[src/rtl/dmem_pkg.sv]
// Shared types for the data memory slice: FSM state encoding and the byte-lane merge helper.
package dmem_pkg;

  typedef enum logic [1:0] {
    INIT = 2'd0,
    IDLE = 2'd1,
    RESP = 2'd2
  } state_t;

  // Widest word the merge helper supports; callers zero-extend into it and truncate back.
  localparam int MAX_DATA_W = 1024;
  localparam int MAX_STRB_W = MAX_DATA_W / 8;

  function automatic logic [MAX_DATA_W-1:0] merge_bytes(
    input logic [MAX_DATA_W-1:0] old_word,
    input logic [MAX_DATA_W-1:0] new_word,
    input logic [MAX_STRB_W-1:0] strb
  );
    logic [MAX_DATA_W-1:0] res;
    res = old_word;
    for (int i = 0; i < MAX_STRB_W; i++) begin
      if (strb[i]) res[8*i +: 8] = new_word[8*i +: 8];
    end
    return res;
  endfunction

endpackage

[src/rtl/dmem_array.sv]
// Word storage with byte-lane writes and a combinational read port.
// Optional even-parity bit per word when DMEM_PARITY_EN is defined.
module dmem_array
  import dmem_pkg::*;
#(
  parameter  int DATA_W = 32,
  parameter  int DEPTH  = 32,
  localparam int ADDR_W = $clog2(DEPTH),
  localparam int STRB_W = DATA_W / 8
) (
  input  logic              clk,
  input  logic              we,
  input  logic [ADDR_W-1:0] addr,
  input  logic [DATA_W-1:0] wdata,
  input  logic [STRB_W-1:0] wstrb,
`ifdef DMEM_PARITY_EN
  input  logic              inj,
  output logic              perr,
`endif
  output logic [DATA_W-1:0] rdata,
  output logic [DATA_W-1:0] mdata
);

  logic [DATA_W-1:0] mem [DEPTH];

  assign rdata = mem[addr];
  assign mdata = DATA_W'(merge_bytes(MAX_DATA_W'(rdata), MAX_DATA_W'(wdata), MAX_STRB_W'(wstrb)));

  // Contents are established by the init sweep, so no reset on the storage.
  always_ff @(posedge clk) begin
    if (we) mem[addr] <= mdata;
  end

`ifdef DMEM_PARITY_EN
  logic [DEPTH-1:0] par;

  always_ff @(posedge clk) begin
    if (we) par[addr] <= (^mdata) ^ inj;
  end

  // A write reports the parity it is about to store, so only an injected flip shows up.
  assign perr = we ? inj : ((^rdata) != par[addr]);
`endif

endmodule

[src/rtl/data_mem.sv]
// Single-port data memory with valid/ready request and response channels and a power-up init sweep.
// Define DMEM_PARITY_EN to add per-word parity, the err_inject port and a live rsp_err.
module data_mem
  import dmem_pkg::*;
#(
  parameter  int DATA_W = 32,
  parameter  int DEPTH  = 32,
  localparam int ADDR_W = $clog2(DEPTH),
  localparam int STRB_W = DATA_W / 8
) (
  input  logic              clk,
  input  logic              rst_n,
  input  logic              req_valid,
  output logic              req_ready,
  input  logic              req_we,
  input  logic [ADDR_W-1:0] req_addr,
  input  logic [DATA_W-1:0] req_wdata,
  input  logic [STRB_W-1:0] req_wstrb,
`ifdef DMEM_PARITY_EN
  input  logic              err_inject,
`endif
  output logic              rsp_valid,
  input  logic              rsp_ready,
  output logic [DATA_W-1:0] rsp_rdata,
  output logic              rsp_err,
  output logic              init_done
);

  state_t            state;
  logic [ADDR_W-1:0] cnt;
  logic              accept;
  logic              arr_we;
  logic [ADDR_W-1:0] arr_addr;
  logic [DATA_W-1:0] arr_wdata;
  logic [STRB_W-1:0] arr_wstrb;
  logic [DATA_W-1:0] rdata;
  logic [DATA_W-1:0] mdata;
  logic [DATA_W-1:0] rsp_next;

  // A new request can enter whenever the response slot is empty or being drained this cycle.
  assign req_ready = (state == IDLE) || ((state == RESP) && rsp_ready);
  assign accept    = req_valid && req_ready;
  assign rsp_next  = req_we ? mdata : rdata;

  always_comb begin
    arr_we    = 1'b0;
    arr_addr  = req_addr;
    arr_wdata = req_wdata;
    arr_wstrb = req_wstrb;
    if (state == INIT) begin
      arr_we    = 1'b1;
      arr_addr  = cnt;
      arr_wdata = DATA_W'(cnt);
      arr_wstrb = '1;
    end else begin
      arr_we = accept && req_we;
    end
  end

`ifdef DMEM_PARITY_EN
  logic arr_inj;
  logic perr;
  logic err_q;

  assign arr_inj = (state != INIT) && err_inject;
  assign rsp_err = err_q;
`else
  assign rsp_err = 1'b0;
`endif

  dmem_array #(
    .DATA_W(DATA_W),
    .DEPTH (DEPTH)
  ) u_array (
    .clk  (clk),
    .we   (arr_we),
    .addr (arr_addr),
    .wdata(arr_wdata),
    .wstrb(arr_wstrb),
`ifdef DMEM_PARITY_EN
    .inj  (arr_inj),
    .perr (perr),
`endif
    .rdata(rdata),
    .mdata(mdata)
  );

  // Sweep, then alternate between waiting for a request and holding its response.
  always_ff @(posedge clk or negedge rst_n) begin
    if (!rst_n) begin
      state     <= INIT;
      cnt       <= '0;
      rsp_valid <= 1'b0;
      rsp_rdata <= '0;
      init_done <= 1'b0;
`ifdef DMEM_PARITY_EN
      err_q     <= 1'b0;
`endif
    end else begin
      case (state)
        INIT: begin
          cnt <= cnt + ADDR_W'(1);
          if (cnt == ADDR_W'(DEPTH - 1)) begin
            state     <= IDLE;
            init_done <= 1'b1;
          end
        end
        IDLE: begin
          if (accept) begin
            state     <= RESP;
            rsp_valid <= 1'b1;
            rsp_rdata <= rsp_next;
`ifdef DMEM_PARITY_EN
            err_q     <= perr;
`endif
          end
        end
        RESP: begin
          if (rsp_ready) begin
            if (accept) begin
              rsp_rdata <= rsp_next;
`ifdef DMEM_PARITY_EN
              err_q     <= perr;
`endif
            end else begin
              state     <= IDLE;
              rsp_valid <= 1'b0;
            end
          end
        end
        default: state <= INIT;
      endcase
    end
  end

endmodule

[config.mk]
export PLATFORM = asap7
export DESIGN_NAME = data_mem
export DESIGN_NICKNAME = d
export VERILOG_FILES = /design/src/rtl/dmem_pkg.sv /design/src/rtl/dmem_array.sv /design/src/rtl/data_mem.sv
export SDC_FILE = /design/constraint.sdc
export NUM_CORES = 1
export LEC_CHECK = 0
export ABC_CLOCK_PERIOD_IN_PS = 630
export BUFFER_PORTS_ARGS = -buffer_cell BUFx2_ASAP7_75t_R
export CAP_MARGIN = 20
export CORE_MARGIN = 0.75
export CORE_UTILIZATION = 40
export CORNER = TC
export CTS_CLUSTER_DIAMETER = 50
export CTS_CLUSTER_SIZE = 20
export DETAILED_ROUTE_END_ITERATION = 10
export HOLD_SLACK_MARGIN = 3.0
export SKIP_CTS_REPAIR_TIMING = 1
export SYNTH_ARGS = -nofsm -noshare
export SYNTH_HDL_FRONTEND = slang
export SYNTH_HIERARCHICAL = 1
export SYNTH_MINIMUM_KEEP_SIZE = 0
export SYNTH_SLANG_ARGS = --single-unit
[constraint.sdc]
# times in ps, capacitances in fF
create_clock -name clk -period 630 [get_ports clk]
set_input_delay 31.5 -clock clk [delete_from_list [all_inputs] [get_ports clk]]
set_output_delay 31.5 -clock clk [all_outputs]
set_load 10 [all_outputs]
==> reports/qor.tcl, run 1 <==
set qor(outcome) {finished with violations}
set qor(failed_checks) {max-slew violations}
set qor(synth_top_cell_by_area) {DFFHQNx1}
set qor(rrSetupSlack_ps) 17
set qor(ys_ff_latch) 1065
set qor(synthTopCellsByArea) {DFFHQNx1, AO21x1, NOR2x1}
set qor(die_w_um) 43.6
set qor(detail_route.drc_violations) 0
set qor(critical_path.n_buffers_inverters) 3
set qor(postRouteWirelength_um) 18000
set qor(grt_pass1_wl_um) 25500
set qor(fillerInstances) 8424
set qor(seqCellArea_sq_um) 314
set qor(die_h_um) 43.6
set qor(max_slew.worst_pin.slew_ps) 321
set qor(hold_slack_ps) 10.0
set qor(finalHoldViolCount) 0
set qor(whs_path_depth) 6
set qor(crit_path_cell_trace) {NAND2x2 > NOR2x1 > AO21x2 > BUFx10 > BUFx10 > OR2x2 > OAI21x1 > AO32x1 > OR4x1 > OA31x2 > BUFx3 > AO21x1}
set qor(nNetsFinal) 5283
set qor(number_of_clock_sinks_seen_by_cts) 1065
set qor(fin_setup_tns_ps) 0
set qor(worst_ep_arrival_time_ps) 704
set qor(num_rows) 155
set qor(layout_min_cycle_time_ps) 613
set qor(drtPass1Iterations) 4
set qor(areaGrowthSynthToFinish_pct) 2.39
set qor(multiInputGateArea_sq_um) 348
set qor(die_area_sq_um) 1900
set qor(min_path_type) {input pin to register}
set qor(cts.clk_slew.worst_paths_ps) 17
set qor(setup_viol_count_final) 0
set qor(placed_area_sq_um) 704
set qor(core_region_area_sq_um) 1760
set qor(tritoncts) {built}
set qor(worst-r2r-cell-count) 12
set qor(initial_standard_cell_utilization_of_the_core_pct) 40.3
set qor(hpwlAfterDp_um) 10600
set qor(critical_path.slowest_cell) {DFFASRHQNx1}
set qor(setup.worst_path.class) {register to register}
set qor(tritoncts.num_buffers) 59
set qor(place_congestion) 0.561
set qor(ys_types) 35
set qor(regToRegStartpoint) {state[0]}
set qor(grt_most_used_layer) {M2}
set qor(cp-start-kind) {register}
set qor(n_antenna_cell) 0
set qor(grt.m3_usage_pct) 21.9
set qor(drtIter0Drc) 1323
set qor(clock-skew-final_ps) 12.8
set qor(global_routing_usage_summed_across_all_routing_layers_pct) 11.0
set qor(gr-usage-m4_pct) 2.23
set qor(port_buffers) 80
set qor(final.period_utilization_pct) 97.4
set qor(antenna_violating_nets_post_route) 0
set qor(final_cell_mix) {AO21x1, NOR2x1, DFFHQNx1}
set qor(slew_viol_final) 4
set qor(share_of_yosys_cell_area_claimed_by_the_top_area_cell_type_pct) 42.1
set qor(end_point_of_the_critical_path) {u_array/mem[29][25]}
set qor(finish.instance_area_sq_um) 726
set qor(cp_data_required_time_ps) 720
set qor(cpLargestDelayFamily) {compound AO/OA/AOI/OAI gates}
set qor(clock_insertion_delay_at_the_later_pin_of_the_skew_report_ps) 113
set qor(wl_per_cell_um) 3.19
set qor(first_global_vias) 39800
set qor(cts_h_tree_lvls) 2
set qor(grt_remaining_overflow) 0
set qor(cell_depth_of_the_worst_setup_path) 12
set qor(largest_net_degree_at_the_start_of_global_routing) 75
set qor(post_drt_via_cell_ratio) 8.32
set qor(synthesis.area_sq_um) 709
set qor(yosys_warnings) 33
set qor(utilization_pct) 41.2
set qor(floorplan.io_pins) 82
set qor(maxCapViolations) 0
set qor(ff_to_ff_end) {u_array/mem[29][25]}
set qor(maxSlewHeadroom_pct) -0.426
set qor(netlist_instances) 5377
set qor(worst_setup_path_end_kind) {register}
set qor(critPathLaunch) {state[0]}
set qor(setup_repair_after_global_routing_missed_its_margin) {no}
set qor(crit_top_cell) {BUFx10}
set qor(synth.avg_cell_area_sq_um) 0.132
set qor(seq_area_frac_synth_pct) 44.3
set qor(layout-drive-gt1-share_pct) 15.2
set qor(max_freq_mhz) 1630
set qor(grt_util_m2_pct) 27.7
set qor(critical_path_peak_fanout) 52
set qor(min-delay-start) {req_wdata[19]}
set qor(layout_commonest_cell) {AO21x1}
set qor(critical_path.max_stage_delay_ps) 71
set qor(clk_root_buffer_cell) {BUFx8}
set qor(cts.path.max_buffers) 3
set qor(num_vias) 47000
==> synth_stat cells <==
cell         instances
NAND2x1            814
OR3x1                1
BUFx2              308
DFFASRHQNx1         41
INVx3                1
AND4x1              12
AND2x2              68
NOR2x2               1
BUFx6f              25
NAND2x2              2
AO33x2             134
INVx2                1
OR4x2                1
XOR2x2               3
OA21x2              33
NOR2x1            1031
AND3x1              34
AO21x1            1039
AOI21x1              2
OA31x2              32
OR5x1                1
OR2x2              156
OAI21x1            125
DFFHQNx1          1024
INVx1               75
XNOR2x2              1
OR4x1               65
BUFx3              158
BUFx4f              28
AO32x1             123
AO221x1             32
AND3x2               3
TIELOx1              1
TIEHIx1              1
INVx4                1
==> kinds of logic (layout without fill, tap and decap cells) <==
kind of cell | after synthesis | in the layout | share of synthesized area, %
buffers and inverters | 597 | 436 | 6.58
AOI/OAI and AO/OA | 1520 | 1520 | 21.8
and+or+nand+nor | 2189 | 2189 | 27.2
xor gates and xnor gates | 4 | 4 | 0.0905
other | 2 | 42 | 0.0123
DFF | 1065 | 1065 | 44.3
==> area by class of cell <==
cell class | instances | area share, %
Multi-Input combinational cell | 3713 | 48.0
Sequential cell | 1065 | 43.3
Timing Repair Buffer | 278 | 3.63
Clock buffer | 79 | 2.78
Tap cell | 388 | 1.56
Inverter | 78 | 0.500
Tie cell | 42 | 0.253
Clock inverter | 1 | 0.0522
==> worst min path at each step <==
stage,end
6_report,u_array/mem[17][19]
5_1_grt,state[1]
4_1_cts,state[0]
3_5_place_dp,init_done
3_3_place_gp,init_done
2_1_floorplan,cnt[0]
==> metrics by stage <==
stage | worst slack (ps) | std cells
after CTS | 31.6 | 5628
after detailed placement | 42.1 | 5548
final | 16.7 | 5644
after global routing | 2.89 | 5644
after floorplan | 128 | 5417
after global placement | 38.5 | 5548
==> state kept, by name, indices dropped and copies added, names as in the netlist <==
signal	count
rsp_rdata	32
rsp_valid	1
init_done	1
state	2
u_array/mem	1024
cnt	5
==> routing by layer <==
metal	wire, um	share of wire, %	vias to the layer above
M4	1720	9.6	270
M7	0	0	-
M5	353	2.0	0
M2	7450	41	26400
M1	-	-	17700
M6	0	0	0
M3	8470	47	2661
==> worst reg2reg max path, delay by kind of cell (launching register included) <==
kind,cells,stage delay (ps)
AOI/OAI and AO/OA,5,175
DFF,1,71
buffers and inverters,3,186
and+or+nand+nor,4,163
Power of run 1 is not shown: default switching activity piles up to over one toggle a cycle in this logic, so the estimate is an artifact.
==> inputs of run 2 (changes only) <==
--- a/config.mk
+++ b/config.mk
@@ -15,6 +15,7 @@
 export CTS_CLUSTER_SIZE = 20
 export DETAILED_ROUTE_END_ITERATION = 10
 export HOLD_SLACK_MARGIN = 3.0
+export RECOVER_POWER = 50
 export SKIP_CTS_REPAIR_TIMING = 1
 export SYNTH_ARGS = -nofsm -noshare
 export SYNTH_HDL_FRONTEND = slang
==> run 2 against run 1 <==
Critical path depth unchanged. Count of clock-buffer cells in the layout stayed put. Critical endpoint is now u_array/mem[8][20]. The run now ends clean. Hold slack worse by 0.33 ps. Sequential share of layout area is essentially flat. Cell count unchanged. Via count grew 0.35%. Utilization about the same. First-iteration DRC count decreased by 2.6%. Register-to-register slack worse by 2 ps. Global-route usage unchanged.
==> reports/qor.tcl, run 2 (same netlist as run 1, synthesis figures left out) <==
set qor(outcome) {finished, final reports clean}
set qor(register_containing_the_most_flip_flops_in_the_final_layout) {u_array/mem}
set qor(clock-skew-final_ps) 12.6
set qor(final.period_utilization_pct) 97.7
set qor(clock_insertion_delay_at_the_later_pin_of_the_skew_report_ps) 112
set qor(setup.worst_path.class) {register to register}
set qor(grt_pass1_wl_um) 25500
set qor(critical_path_peak_fanout) 52
set qor(max_freq_mhz) 1620
set qor(first_global_vias) 39800
set qor(cts.path.max_buffers) 3
set qor(worst_ep_arrival_time_ps) 707
set qor(num_rows) 155
set qor(cts_h_tree_lvls) 2
set qor(worst_setup_path_end_kind) {register}
set qor(place_congestion) 0.561
set qor(layout_min_cycle_time_ps) 616
set qor(hold_slack_ps) 9.71
set qor(regToRegStartpoint) {state[0]}
set qor(reg.largest.list) {u_array/mem: 1024 flops, rsp_rdata: 32 flops, cnt: 5 flops}
set qor(clk_root_buffer_cell) {BUFx8}
set qor(worst-r2r-cell-count) 12
set qor(largest_net_degree_at_the_start_of_global_routing) 75
set qor(n_antenna_cell) 0
set qor(global_routing_usage_summed_across_all_routing_layers_pct) 11.0
set qor(largest_reg_flops) 1024
set qor(cp-start-kind) {register}
set qor(maxSlewHeadroom_pct) 4.21
set qor(ff_to_ff_end) {u_array/mem[8][20]}
set qor(antenna_violating_nets_post_route) 0
set qor(wl_per_cell_um) 3.19
set qor(initial_standard_cell_utilization_of_the_core_pct) 40.3
set qor(number_of_clock_sinks_seen_by_cts) 1065
set qor(tritoncts.num_buffers) 59
set qor(core_region_area_sq_um) 1760
set qor(setup_viol_count_final) 0
set qor(die_w_um) 43.6
set qor(whs_path_depth) 6
set qor(cts.clk_slew.worst_paths_ps) 19
set qor(die_area_sq_um) 1900
set qor(post_layout_nonfiller_instances) 5644
set qor(grt_remaining_overflow) 0
set qor(min_path_type) {input pin to register}
set qor(die_h_um) 43.6
set qor(drtIter0Drc) 1289
set qor(hold-path-endpoint) {u_array/mem[6][19]}
set qor(tritoncts) {built}
set qor(layout-drive-gt1-share_pct) 15.2
set qor(place_inst) 5548
set qor(max_slew.worst_pin.slew_ps) 307
set qor(finalHoldViolCount) 0
set qor(port_buffers) 80
set qor(floorplan.io_pins) 82
set qor(slew_viol_final) 0
set qor(post_drt_via_cell_ratio) 8.35
set qor(nNetsFinal) 5283
set qor(maxCapViolations) 0
set qor(layout_commonest_cell) {AO21x1}
set qor(setup_repair_after_global_routing_missed_its_margin) {no}
set qor(num_vias) 47100
set qor(rrSetupSlack_ps) 14
set qor(drtPass1Iterations) 4
set qor(postRouteWirelength_um) 18000
set qor(cp_data_required_time_ps) 721
set qor(detail_route.drc_violations) 0
set qor(final_cell_mix) {AO21x1, NOR2x1, DFFHQNx1}
set qor(hpwlAfterDp_um) 10600
set qor(areaGrowthSynthToFinish_pct) 2.36
set qor(min-delay-start) {req_wdata[19]}
set qor(fin_setup_tns_ps) 0
run 2: changes by cell type in the layout (fill, tap and decap cells not counted):
cell,delta
BUFx6f,-1
BUFx2,+7
BUFx3,-6
run 2: cell type report:
| class | count | area, sq um |
|---|---|---|
| tie cells | 42 | 1.84 |
| well taps | 388 | 11.3 |
| fillers | 8429 | 1030 |
| inverters | 78 | 3.63 |
| flip-flops and latches | 1065 | 314 |
| clock buffers | 79 | 20.1 |
| multi-input cells | 3713 | 348 |
| repair buffers | 278 | 26.2 |
| clock inverters | 1 | 0.379 |
run 2: routing by layer:
| layer | share of wire, % | wire length [um] | GRT usage (%) | up-vias |
|---|---|---|---|---|
| M1 | - | - | - | 17700 |
| M3 | 47 | 8460 | 21.9 | 2674 |
| M5 | 2.0 | 358 | 1.51 | 0 |
| M4 | 9.7 | 1740 | 2.23 | 265 |
| M7 | 0 | 0 | 0 | - |
| M2 | 41 | 7440 | 27.7 | 26500 |
| M6 | 0 | 0 | 0 | 0 |
run 2: worst max-delay path by stage:
stage | start | slack, ps | to | cells past startpoint
3_3_place_gp | state[1] | 39 | rsp_rdata[31] | 11
4_1_cts | state[1] | 32 | rsp_rdata[31] | 11
3_5_place_dp | state[1] | 42 | rsp_rdata[14] | 11
2_1_floorplan | state[1] | 128 | rsp_rdata[23] | 15
6_report | state[0] | 14 | u_array/mem[8][20] | 12
5_1_grt | state[1] | 2 | u_array/mem[12][20] | 11
run 2: per-stage QoR:
step                cell area [sq um]  worst slack [ps]  utilization [%]
finish                            726              14.4             41.2
global route                      726              2.31             41.2
CTS                               725              31.6             41.2
detailed placement                704              42.1             40.0
global placement                  704              38.5             40.0
floorplan                         711               128                -
run 2: critical path, stage by stage, from the launching register on:
cell         delay (ps)
DFFASRHQNx1          71
NAND2x2              53
NOR2x1               26
AO21x2               43
BUFx10               38
BUFx6f               61
OR2x2                45
OAI21x1               8
AO32x1               30
OR4x1                25
OA31x2               62
BUFx3                44
AO21x1               22
Power of run 2 is left out for the same reason.
